<file path="src/rtl/pc_fetch_controller.sv">
// pc_fetch_controller
//   Program counter owner for the IF stage of the MIPS pipeline. Steps the PC by
//   one word per fetch, applies decode-stage redirects (immediately or deferred
//   across stalls / debug holds), issues the IF/ID flush on a taken redirect and
//   stops permanently on a fetched HALT until reset.
//
//   Optional feature macro: BRANCH_DELAY_SLOT_EN
//     undefined : a taken redirect flushes IF/ID; branch beats a same-cycle halt.
//     defined   : no flush (the IF instruction is a delay slot); a same-cycle
//                 halt wins and the redirect is discarded.

module pc_fetch_controller #(
    parameter int CANT_BITS_ADDR  = 11,
    parameter int CANT_BITS_COUNT = 32
) (
    input  logic                       i_clock,
    input  logic                       i_reset,
    input  logic                       i_enable,
    input  logic                       i_stall,
    input  logic                       i_branch_control,
    input  logic [CANT_BITS_ADDR-1:0]  i_branch_dir,
    input  logic                       i_halt_detected,
    output logic [CANT_BITS_ADDR-1:0]  o_pc,
    output logic [CANT_BITS_ADDR-1:0]  o_adder_pc,
    output logic                       o_flush_if_id,
    output logic                       o_valid,
    output logic                       o_halted,
    output logic [CANT_BITS_COUNT-1:0] o_fetch_count
);

    typedef enum logic [1:0] {
        ST_RUN     = 2'd0,
        ST_PENDING = 2'd1,
        ST_HALTED  = 2'd2
    } fetch_state_e;

    localparam logic [CANT_BITS_ADDR-1:0]  PC_ONE    = {{(CANT_BITS_ADDR-1){1'b0}}, 1'b1};
    localparam logic [CANT_BITS_COUNT-1:0] COUNT_ONE = {{(CANT_BITS_COUNT-1){1'b0}}, 1'b1};

    fetch_state_e                 state_q, state_d;
    logic [CANT_BITS_ADDR-1:0]    pc_q, pc_d;
    logic [CANT_BITS_ADDR-1:0]    target_q, target_d;
    logic [CANT_BITS_COUNT-1:0]   count_q, count_d;
    logic                         advance;
    logic                         redirect;
    logic [CANT_BITS_ADDR-1:0]    pc_plus_one;

    assign pc_plus_one = pc_q + PC_ONE;
    assign advance     = i_enable & ~i_stall & (state_q != ST_HALTED);

    // Next-state selection: redirect / pending target / halt / sequential step when
    // advancing, otherwise capture any redirect that arrives during a hold.
    always_comb begin
        state_d  = state_q;
        pc_d     = pc_q;
        target_d = target_q;
        count_d  = count_q;
        redirect = 1'b0;

        if (advance) begin
`ifdef BRANCH_DELAY_SLOT_EN
            if (i_branch_control && i_halt_detected) begin
                state_d = ST_HALTED;
            end else
`endif
            if (i_branch_control) begin
                pc_d     = i_branch_dir;
                state_d  = ST_RUN;
                redirect = 1'b1;
            end else if (state_q == ST_PENDING) begin
                pc_d     = target_q;
                state_d  = ST_RUN;
                redirect = 1'b1;
            end else if (i_halt_detected) begin
                state_d = ST_HALTED;
            end else begin
                pc_d = pc_plus_one;
            end

            if (pc_d != pc_q) begin
                count_d = count_q + COUNT_ONE;
            end
        end else if (state_q != ST_HALTED) begin
            if (i_branch_control) begin
                target_d = i_branch_dir;
                state_d  = ST_PENDING;
            end
        end
    end

    // State, PC, latched redirect target and fetch counter; reset clears all at once.
    always_ff @(posedge i_clock or negedge i_reset) begin
        if (!i_reset) begin
            state_q  <= ST_RUN;
            pc_q     <= '0;
            target_q <= '0;
            count_q  <= '0;
        end else begin
            state_q  <= state_d;
            pc_q     <= pc_d;
            target_q <= target_d;
            count_q  <= count_d;
        end
    end

`ifdef BRANCH_DELAY_SLOT_EN
    // The delay-slot instruction always proceeds, so nothing is ever flushed.
    assign o_flush_if_id = 1'b0;
    logic unusedRedirect;
    assign unusedRedirect = redirect;
`else
    assign o_flush_if_id = advance & redirect;
`endif

    assign o_pc          = pc_q;
    assign o_adder_pc    = pc_plus_one;
    assign o_valid       = (state_q != ST_HALTED);
    assign o_halted      = (state_q == ST_HALTED);
    assign o_fetch_count = count_q;

endmodule

</file>
<file path="config.mk">
export PLATFORM = ihp-sg13g2
export DESIGN_NAME = pc_fetch_controller
export DESIGN_NICKNAME = d
export VERILOG_FILES = /design/src/rtl/pc_fetch_controller.sv
export SDC_FILE = /design/constraint.sdc
export NUM_CORES = 1
export LEC_CHECK = 0
export ABC_CLOCK_PERIOD_IN_PS = 1740
export BUFFER_PORTS_ARGS = -buffer_cell sg13g2_buf_2
export CORE_MARGIN = 20
export CORE_UTILIZATION = 45
export DETAILED_ROUTE_END_ITERATION = 8
export GPL_ROUTABILITY_DRIVEN = 0
export MAX_ROUTING_LAYER = Metal4
export PLACE_DENSITY_LB_ADDON = 0.3
export SLEW_MARGIN = 30
export SYNTH_ARGS = -nofsm -noshare
export SYNTH_HDL_FRONTEND = slang
export SYNTH_SLANG_ARGS = --single-unit
export TNS_END_PERCENT = 10
</file>
<file path="constraint.sdc">
create_clock -name i_clock -period 1.74 [get_ports i_clock]
set_input_delay 0.087 -clock i_clock [delete_from_list [all_inputs] [get_ports i_clock]]
set_output_delay 0.087 -clock i_clock [all_outputs]
set_load 0.01 [all_outputs]
</file>
# --- After elaboration in Yosys (flattened, before gate mapping) ---
# Cells that the tools add are included.
totals:
  ff_bits: 56
  inputBits: 17
  output_inout_bits: 57
  wordCells: 34
op_classes:
  addsub: 2
  n_eq_ne: 4
  muxes: 13
  n_bitwise: 5
  n_reduce_logical: 6
op_table:
  columns: ["operator", "n"]
  rows:
  - ["11-bit 2-to-1 mux", 4]
  - ["32-bit by 1-bit adder with 32-bit output (second input constant)", 1]
  - ["2-bit 2-to-1 mux", 6]
  - ["11-bit by 1-bit adder with 11-bit output (second input constant)", 1]
  - ["11-bit inequality test", 1]
  - ["3-bit AND reduction", 2]
  - ["2-bit nonzero test", 2]
  - ["1-bit AND", 3]
  - ["1-bit 2-to-1 mux", 3]
  - ["3-bit nonzero test", 1]
  - ["2-bit by 1-bit == test with 1-bit output (second input constant)", 1]
  - ["2-bit == test (second input constant)", 1]
  - ["2-bit inequality test (second input constant)", 1]
  - ["1-bit NOT", 2]
  - ["2-bit AND reduction", 1]

# --- Longest topological paths before layout ---
# Gate-level depths: netlist (run 1).
depth:
  ltp_word: 7
  ltp_mapped: 11
  ltp_nobuf: 7

# --- Worst setup path after synthesis (run 1) ---
# No wires, ideal clock.
synth_path:
  path_type: "reg2reg"
  start: "register count_q[0] (netlist: o_fetch_count[0])"
  end: "register count_q[28] (netlist: o_fetch_count[28])"
  setup_time_ns: 0.124
  arrival_time_ns: 1.498
  required_ns: 1.616
  path_slack_ns: 0.118
  path_stages_with_launch: 11
  path_cell_list: "dfrbpq_1 > buf_8 > nand4_1 > nor3_2 > and4_1 > buf_8 > and4_1 > buf_8 > nand4_1 > a21oi_2 > xor2_1"
synth_via:
  elab_chain_len: 1
synth_rtl:
  columns: ["element", "line", "source"]
  rows:
  - ["from (decl)", "43", "logic [CANT_BITS_COUNT-1:0] count_q, count_d;"]
  - ["from (signal assigned)", "102", "count_q <= count_d;"]
  - ["32-bit by 1-bit adder with 32-bit output", "81", "count_d = count_q + COUNT_ONE;"]
# No other way between the ends.
# A chain may end at the register's enable or synchronous reset.

# --- Worst setup path in the final report (run 1) ---
layout_path:
  start: "register state_q[0]"
  end: "register count_q[17] (netlist: o_fetch_count[17])"
layout_via:
  elab_chain_len: 6
  elab_cells_between_ends: 8
layout_rtl:
  columns: ["element", "line", "source"]
  rows:
  - ["from (decl)", "40", "fetch_state_e state_q, state_d;"]
  - ["from (signal assigned)", "99", "state_q <= state_d;"]
  - ["2-bit by 1-bit == test with 1-bit output", "70", "end else if (state_q == ST_PENDING) begin"]
  - ["11-bit 2-to-1 mux", "70", null]
  - ["11-bit 2-to-1 mux", "66", "if (i_branch_control) begin"]
  - ["11-bit 2-to-1 mux", "60", "if (advance) begin"]
  - ["11-bit inequality test", "80", "if (pc_d != pc_q) begin"]
  - ["2-bit AND reduction (no line) *", null, null]
# Every way passes the cells marked *; elsewhere a longest branch is shown, timed or not. The select of a mux whose other input is x is not followed.

==> impl_metrics.yaml, run 1 <==
floorplan:
  nWellTaps: 0
  dieArea_um2: 25800
  num_rows: 31
  die_x_um: 160
  start_util_pct: 46.5
  ios: 74
  coreArea_um2: 14100
  die_y_um: 160
synth:
  synth_comb_area_leader: "simple AND/OR/NAND/NOR gates"
  synth-simple-area-share_pct: 20.9
  synthXorXnorAreaFrac_pct: 14.0
  synth.mux.area_fraction_pct: 3.89
  yosysTopAreaCell: "dfrbpq_1"
  synth_top_area_share_pct: 42.0
  synthDistinctLibCells: 30
  synth_cells: 412
  synth_area_leaders: "dfrbpq_1 42%, xor2_1 11%, a21oi_1 7.9%, mux2_1 3.9%, nand3_1 3.2%"
  synth_compound_area_share_pct: 12.4
  syn_area_per_cell_um2: 15.9
  yosysSeqAreaShare_pct: 42.0
  synth_warnings: 1
  syn_nets: 429
  synth-seq-cells: 56
  synth.cell_area_um2: 6530
setup_path:
  crit_required_ns: 1.86
  criticalPathCategory: "reg2reg"
  cp-start-kind: "flip-flop"
  arrival_ns: 1.75
  crit_fanout: 8
  crit_path_end_kind: "flip-flop"
outcome:
  status: "finished clean"
grt:
  grt_first_pass_wirelength_um: 22100
  first_global_vias: 3406
  grt_overflow: 0
  antenna_found_initial: 0
  grt_max_degree: 9
  track_usage_pct: 10.2
route:
  wl_um: 13900
  wl_metal3_um: 6250
  metal2_length_um: 7430
  drt_iter0_markers: 183
  firstDrtPassIters: 5
  detail-route-antenna-nets: 0
  via_per_inst: 6.11
  wl_per_cell_um: 26.9
  drc: 0
  vias: 3167
  metal4_length_um: 255
cts:
  clk_latency_ns: 0.24
  hold_buffers: 0
  cts_buffer_depth: 2
  numCtsBuffers: 9
  cts_tree: "built"
  cts_max_level: 3
  path_clk_slew_ns: 0.05
  cts.sink_count: 56
  cts_resized: 0
  cts_setup_buffers: 0
  cts-root-buf: "buf_4"
hold_path:
  hp-class: "in2reg"
sta:
  tightestPinTransition_ns: 0.255
  timing.setup.tns_ns: 0
  slew_viol_final: 0
  setup_viol: 0
  fin_worst_skew_ns: 0.00558
  hold_ws_ns: 0.0474
  slew_headroom_pct: 89.8
  hold_viol: 0
  post-route-period-util_pct: 93.6
  drv_fanout: 0
  clock.fmax_mhz: 614
  fin_crit_ns: 1.63
  rsz0062_at_grt: "false"
finish:
  syn_to_final_growth_pct: 13.8
  antenna_cells: 0
  nets: 537
  multi_input_area_um2: 3360
  final_util_pct: 52.8
  regArea_um2: 2740
  drive_gt1_share_pct: 19.3
  fillCellCount: 851
  fin_cells: 518
power_and_ir_drop:
  vdd_drop_max_mv: 7.11
  power.density_nw_per_um2: 468
  cellLeakagePower_uw: 0.442
placed_design:
  port_buffers: 73
  hpwl_um: 11000
  placedCellCount: 509
run:
  maxCapViolCount: 0
==> final timing paths <==
check / slack, ns / cells after the start / from / to
hold reg to reg: 0.28 / 1 / o_fetch_count[31] / o_fetch_count[31]
max in group asynchronous: 1.11 / 3 / i_reset / o_fetch_count[18]
setup reg to reg: 0.11 / 10 / state_q[0] / o_fetch_count[17]
min in group asynchronous: 0.06 / 1 / i_reset / target_q[10]
hold / removal: 0.05 / 2 / i_branch_dir[2] / target_q[2]
setup / recovery: 0.11 / 10 / state_q[0] / o_fetch_count[17]
==> final cells by class <==
| class | count | share of cell area [%] |
|---|---|---|
| Multi-Input combinational cell | 311 | 45.2 |
| Clock buffer | 9 | 1.76 |
| Timing Repair Buffer | 136 | 15.7 |
| Sequential cell | 56 | 36.9 |
| Inverter | 6 | 0.440 |
==> synthesized netlist by cell type <==
cell type / count
o21ai_1: 20
or3_1: 1
nor2_1: 23
a221oi_1: 1
and4_1: 6
nor4_2: 1
nand4_1: 17
and4_2: 1
xnor2_1: 12
nor3_1: 9
and3_1: 2
nor2b_1: 8
buf_4: 7
buf_1: 22
a22oi_1: 4
nor4_1: 4
buf_8: 4
nor3_2: 2
a21oi_1: 57
nand2_1: 28
a21o_1: 2
a21oi_2: 2
nand3_1: 23
and2_1: 13
inv_1: 6
buf_2: 6
dfrbpq_1: 56
mux2_1: 14
nand2b_1: 10
xor2_1: 51
==> sequential cells by signal, summed over array words and instances (netlist names) <==
signal	cells
o_fetch_count	32
target_q	11
o_pc	11
state_q	2
==> placed cells by master, fill, tap and decap left out <==
cell | netlist | final
a22oi_1 | 4 | 4
nor2_2 | 0 | 1
mux2_1 | 14 | 14
a21oi_1 | 57 | 57
o21ai_1 | 20 | 20
a221oi_1 | 1 | 1
xnor2_1 | 12 | 12
nor3_1 | 9 | 9
nand2b_1 | 10 | 9
nor3_2 | 2 | 2
nor2_1 | 23 | 22
nand4_1 | 17 | 17
buf_4 | 7 | 9
nor2b_1 | 8 | 7
dfrbpq_1 | 56 | 56
buf_1 | 22 | 54
a21oi_2 | 2 | 2
nand2b_2 | 0 | 1
nand3_1 | 23 | 23
buf_8 | 4 | 2
xor2_1 | 51 | 51
and4_1 | 6 | 6
nor4_2 | 1 | 1
and2_1 | 13 | 13
and4_2 | 1 | 1
or3_1 | 1 | 1
a21o_1 | 2 | 2
and3_1 | 2 | 2
nor2b_2 | 0 | 1
nand2_1 | 28 | 28
buf_2 | 6 | 80
inv_1 | 6 | 6
nor4_1 | 4 | 4
==> per-layer routing <==
metal / part of all wire (%) / vias to the layer above / track usage (%)
Metal5: 0 / - / -
Metal4: 1.8 / 0 / 0.0879
Metal3: 45 / 43 / 11.6
Metal2: 53 / 1449 / 18.6
Metal1: - / 1675 / -
==> power by group <==
| part | total [uW] | internal [uW] | switching (uW) |
|---|---|---|---|
| sequential | 2120 | 1950 | 178 |
| clock | 467 | 191 | 276 |
| combinational | 886 | 416 | 471 |
==> worst max-delay path: stages (launching register included) <==
cell and delay (ns):
dfrbpq_1 0.24, nor2b_2 0.21, buf_2 0.17, nor2_1 0.05, a22oi_1 0.08, a21oi_1 0.05, nor4_2 0.15, buf_8 0.13
buf_1 0.16, a21oi_1 0.13, xor2_1 0.12
==> logic make-up after synthesis <==
family | Yosys count
simple gates | 148
xor+xnor | 63
buf+inv | 45
flops | 56
compound gates | 86
mux | 14
==> through the flow <==
stage | total power [uW] | setup slack (ns) | area [um^2]
floorplan | 2710 | 0.118 | 6530
global placement | 3010 | 0.129 | 7270
detailed placement | 3030 | 0.0196 | 7280
CTS | 3490 | 0.00217 | 7410
global route | 3650 | 0.00211 | 7430
finish | 3480 | 0.112 | 7430
No activity file was read; power rests on OpenSTA's default activity.
==> inputs of run 2 (changes only) <==
--- a/config.mk
+++ b/config.mk
@@ -8,10 +8,10 @@
 export ABC_CLOCK_PERIOD_IN_PS = 1740
 export BUFFER_PORTS_ARGS = -buffer_cell sg13g2_buf_2
 export CORE_MARGIN = 20
-export CORE_UTILIZATION = 45
+export CORE_UTILIZATION = 52
 export DETAILED_ROUTE_END_ITERATION = 8
 export GPL_ROUTABILITY_DRIVEN = 0
-export MAX_ROUTING_LAYER = Metal4
+export GPL_TIMING_DRIVEN = 0
 export PLACE_DENSITY_LB_ADDON = 0.3
 export SLEW_MARGIN = 30
 export SYNTH_ARGS = -nofsm -noshare
==> run 2 against run 1 <==
Setup slack got worse by 0.097 ns; register-to-register slack got worse by 0.097 ns; critical path depth increased by 2; wire length increased by 5.9%; non-clock buffer count increased by 23; critical endpoint is now o_fetch_count[13]; clock skew increased by 0.0048 ns; utilization increased by 13 points.
==> impl_metrics.yaml, run 2 (synthesis gave the netlist of run 1 again) <==
finish:
  fillCellCount: 591
  nets: 560
  largest_reg_flops: 32
  drive_gt1_share_pct: 25.5
  multi_input_area_um2: 3390
  final_common_cell: "buf_2"
  regArea_um2: 2760
  syn_to_final_growth_pct: 19.8
  final_cell_mix: "85 x buf_2, 54 x buf_1, 51 x xor2_1"
  antenna_cells: 0
placed_design:
  port_buffers: 71
  hpwl_um: 11300
  dpl_worst_slack_ns: -0.301
sta:
  slew_headroom_pct: 89.6
  rsz0062_at_grt: "true"
  setup_ws_ns: 0.0146
  drv_fanout: 0
  fin_crit_ns: 1.73
  post-route-period-util_pct: 99.2
  slew_viol_final: 0
  clock.fmax_mhz: 580
  setup_viol: 0
  timing.setup.tns_ns: 0
  hold_viol: 0
  tightestPinTransition_ns: 0.261
  fin_worst_skew_ns: 0.0104
  hold_ws_ns: 0.0453
setup_path:
  path_cells: "buf_4, buf_4, nand3_1, nor3_2, and3_1, a21oi_1, and2_1, buf_8, buf_4, buf_2, a21oi_1, xor2_1"
  reg2regPathDepth: 12
  r2r-end: "o_fetch_count[13]"
  critPathSlowestCell: "dfrbpq_1"
  crit_path_end_kind: "flip-flop"
  arrival_ns: 1.84
  crit_required_ns: 1.86
  crit_fanout: 8
  criticalPathCategory: "reg2reg"
  r2r-start: "o_pc[0]"
  cp-start-kind: "flip-flop"
  rrSetupSlack_ns: 0.01
  crit_path_start: "o_pc[0]"
  path_common_cell: "buf_4"
  slowest_delay_ns: 0.20
floorplan:
  die_x_um: 152
  dieArea_um2: 23100
  num_rows: 28
  die_y_um: 152
  start_util_pct: 55.2
  nWellTaps: 0
  coreArea_um2: 11800
  ios: 74
hold_path:
  hp-class: "in2reg"
  min_to: "target_q[5]"
  worstHoldStart: "i_branch_dir[5]"
  holdPathStages: 3
cts:
  clk_latency_ns: 0.25
  cts-root-buf: "buf_4"
  cts_max_level: 3
  numCtsBuffers: 9
  cts_buffer_depth: 2
  hold_buffers: 0
  cts_tree: "built"
  cts.sink_count: 56
  path_clk_slew_ns: 0.06
route:
  wl_um: 14800
  firstDrtPassIters: 4
  drt_iter0_markers: 186
  detail-route-antenna-nets: 0
  vias: 3388
  via_per_inst: 6.26
  wl_per_cell_um: 27.3
  drc: 0
grt:
  grt_max_degree: 9
  first_global_vias: 3483
  grt_overflow: 0
  antenna_found_initial: 0
  track_usage_pct: 8.59
  grt_first_pass_wirelength_um: 22900
outcome:
  status: "finished clean"
power_and_ir_drop:
  vdd_drop_max_mv: 4.49
  cellLeakagePower_uw: 0.299
  power.density_nw_per_um2: 465
run:
  maxCapViolCount: 0
==> run 2: critical path, delay by kind of cell, from the launching register on <==
family                    cells  cell delay [ns]
and+or+nand+nor               4             0.61
xor gates and xnor gates      1             0.12
AOI/OAI and AO/OA             2             0.19
DFF                           1             0.20
buffers and inverters         5             0.47
==> run 2: final cells by class <==
cell class / instances / area share, %
clock buffers: 9 / 1.67
repair buffers: 120 / 13.8
plain buffers: 39 / 5.47
flip-flops and latches: 56 / 35.3
multi-input cells: 311 / 43.4
inverters: 6 / 0.417
==> run 2: how the worst max path moves through the flow <==
stage                                    to  slack [ns]  cells after the start
after floorplan           o_fetch_count[28]        0.12                     10
after global placement    o_fetch_count[31]       0.006                     10
after detailed placement  o_fetch_count[21]       -0.30                     12
after CTS                 o_fetch_count[28]       0.001                     11
after global routing       o_fetch_count[9]       -0.08                     12
final                     o_fetch_count[13]        0.01                     12
==> run 2: through the flow <==
step	total power (uW)	utilization, %	instances	area [um^2]
2_1_floorplan	2710	-	412	6530
3_3_place_gp	3030	60.6	483	7180
3_5_place_dp	3100	62.8	519	7440
4_1_cts	3580	64.7	535	7660
5_1_grt	3790	66.1	541	7820
6_report	3640	66.1	541	7820
==> run 2: repair_timing <==
item	4_1_cts	5_1_grt
setup buffers	7	6
endpoints found under the setup margin	34	35
resized for setup	15	29
pin swaps	6	11
==> run 2: routing by layer <==
layer   up-vias  wire length, um  global-route usage (%)
Metal1     1722                -                       -
Metal2     1561             7150                    20.1
Metal5        -               15                  0.0304
Metal3      103             7070                    14.6
Metal4        2              524                   0.197
==> run 2: power breakdown <==
part | internal, uW | total [uW] | switching [uW]
combinational | 514 | 1110 | 600
clock | 191 | 470 | 279
sequential | 1960 | 2050 | 94.3
total | 2660 | 3640 | 973
==> inputs of run 3 (changes only) <==
--- a/config.mk
+++ b/config.mk
@@ -13,6 +13,7 @@
 export GPL_ROUTABILITY_DRIVEN = 0
 export GPL_TIMING_DRIVEN = 0
 export PLACE_DENSITY_LB_ADDON = 0.3
+export SETUP_SLACK_MARGIN = 0.15
 export SLEW_MARGIN = 30
 export SYNTH_ARGS = -nofsm -noshare
 export SYNTH_HDL_FRONTEND = slang
==> run 3 against run 2 <==
Combinational power up 21%; clock power fell by 1%; maximum frequency grew 4.0%; cell area increased by 6.5%; flip-flop and latch count is the same; register-to-register slack gained 0.07 ns; wire length up 6.5%; sequential power hardly changed; clock skew is 0.0023 ns higher.
==> impl_metrics.yaml, run 3 (synthesis gave the netlist of run 1 again) <==
finish:
  drive_gt1_share_pct: 30.5
  antenna_cells: 0
  syn_to_final_growth_pct: 27.5
  multi_input_area_um2: 3520
  final_common_cell: "buf_2"
  final_util_pct: 70.4
  nets: 574
  regArea_um2: 2760
  largest_reg_flops: 32
  fin_cells: 555
  final_cell_mix: "89 x buf_2, 57 x buf_1, 51 x xor2_1"
  fillCellCount: 544
route:
  metal2_length_um: 7690
  drc: 0
  metal4_length_um: 771
  firstDrtPassIters: 5
  detail-route-antenna-nets: 0
  via_per_inst: 6.34
  wl_metal3_um: 7240
  drt_iter0_markers: 319
  wl_per_cell_um: 28.3
  vias: 3520
  wl_um: 15700
setup_path:
  cp-start-kind: "flip-flop"
  path_cells: "buf_8, nand4_1, nor3_2, buf_2, and4_1, buf_8, and4_1, buf_8, nand4_1, a21oi_2, xor2_1"
  slowest_delay_ns: 0.20
  r2r-start: "o_fetch_count[0]"
  cp_num_buf_inv: 4
  arrival_ns: 1.77
  path_common_cell: "buf_8"
  cp_top_family: "simple AND/OR/NAND/NOR gates"
  critPathSlowestCell: "dfrbpq_2"
  crit_path_end_kind: "flip-flop"
  crit_fanout: 6
  r2r-end: "o_fetch_count[28]"
  crit_required_ns: 1.85
  reg2regPathDepth: 11
  rrSetupSlack_ns: 0.08
  criticalPathCategory: "reg2reg"
sta:
  rsz0062_at_grt: "true"
  drv_fanout: 0
  fin_worst_skew_ns: 0.0127
  fin_crit_ns: 1.66
  slew_viol_final: 0
  post-route-period-util_pct: 95.4
  slew_headroom_pct: 90.0
  setup_ws_ns: 0.0808
  tightestPinTransition_ns: 0.251
  hold_viol: 0
  clock.fmax_mhz: 603
  setup_viol: 0
  hold_ws_ns: 0.0507
floorplan:
  die_y_um: 152
  ios: 74
  start_util_pct: 55.2
  coreArea_um2: 11800
  die_x_um: 152
  dieArea_um2: 23100
  nWellTaps: 0
  num_rows: 28
cts:
  cts.sink_count: 56
  path_clk_slew_ns: 0.06
  cts_tree: "built"
  cts-root-buf: "buf_4"
  clk_latency_ns: 0.24
  numCtsBuffers: 9
  hold_buffers: 0
  cts_buffer_depth: 2
  cts_max_level: 3
power_and_ir_drop:
  cellLeakagePower_uw: 0.286
  comb_power_share_pct: 34.8
  netSwitchingFraction_pct: 26.9
  power.density_nw_per_um2: 463
  p_seq_share_pct: 53.2
  p_sw_uw: 1040
  intPower_uw: 2820
  p_clk_share_pct: 12.0
  vdd_drop_max_mv: 9.13
run:
  maxCapViolCount: 0
placed_design:
  hpwl_um: 11400
  dpl_worst_slack_ns: -0.343
  placedCellCount: 518
  port_buffers: 71
grt:
  antenna_found_initial: 0
  grt_first_pass_wirelength_um: 23500
  grt_overflow: 0
  first_global_vias: 3517
  track_usage_pct: 8.81
  grt_max_degree: 9
hold_path:
  min_to: "target_q[0]"
  worstHoldStart: "i_branch_dir[0]"
  holdPathStages: 2
  hp-class: "in2reg"
outcome:
  status: "finished clean"
run 3: cell type report:
type,count,area share (%)
inverters,6,0.392
plain buffers,39,6.29
multi-input cells,311,42.3
repair buffers,134,16.4
clock buffers,9,1.57
flip-flops and latches,56,33.1
run 3: per-layer routing:
metal / global-route usage [%] / vias up / share of wire (%)
Metal3: 14.5 / 159 / 46
Metal1: - / 1749 / -
Metal2: 21.3 / 1610 / 49
Metal5: 0 / - / 0.11
Metal4: 0.138 / 2 / 4.9
run 3: power groups by stage:
stage          clock network [uW]  registers [uW]  logic (uW)
2_1_floorplan                   0            2070         635
3_3_place_gp                    0            2060         976
3_5_place_dp                    0            2060        1050
4_1_cts                       475            2040        1140
5_1_grt                       511            2060        1430
6_report                      464            2050        1340
run 3: through the flow:
step	setup TNS (ns)	instance area (um^2)	power, uW
6_report	0	8330	3860
5_1_grt	-0.0301	8330	4010
4_1_cts	0	7820	3650
3_5_place_dp	-8.60	7430	3110
3_3_place_gp	0	7180	3030
2_1_floorplan	0	6530	2710
run 3: worst max-delay path by stage:
stage | startpoint | endpoint | depth (start not counted)
after global routing | o_fetch_count[0] | o_fetch_count[28] | 11
final | o_fetch_count[0] | o_fetch_count[28] | 11
after global placement | o_pc[0] | o_fetch_count[21] | 10
after floorplan | o_fetch_count[0] | o_fetch_count[28] | 10
after CTS | o_fetch_count[7] | o_fetch_count[28] | 10
after detailed placement | o_pc[0] | o_fetch_count[18] | 12
run 3: repair_timing:
action	in CTS	in global routing
endpoints found under the setup margin	47	43
pin swaps	6	18
cloned	0	0
setup buffers	10	18
gates resized for setup	45	52
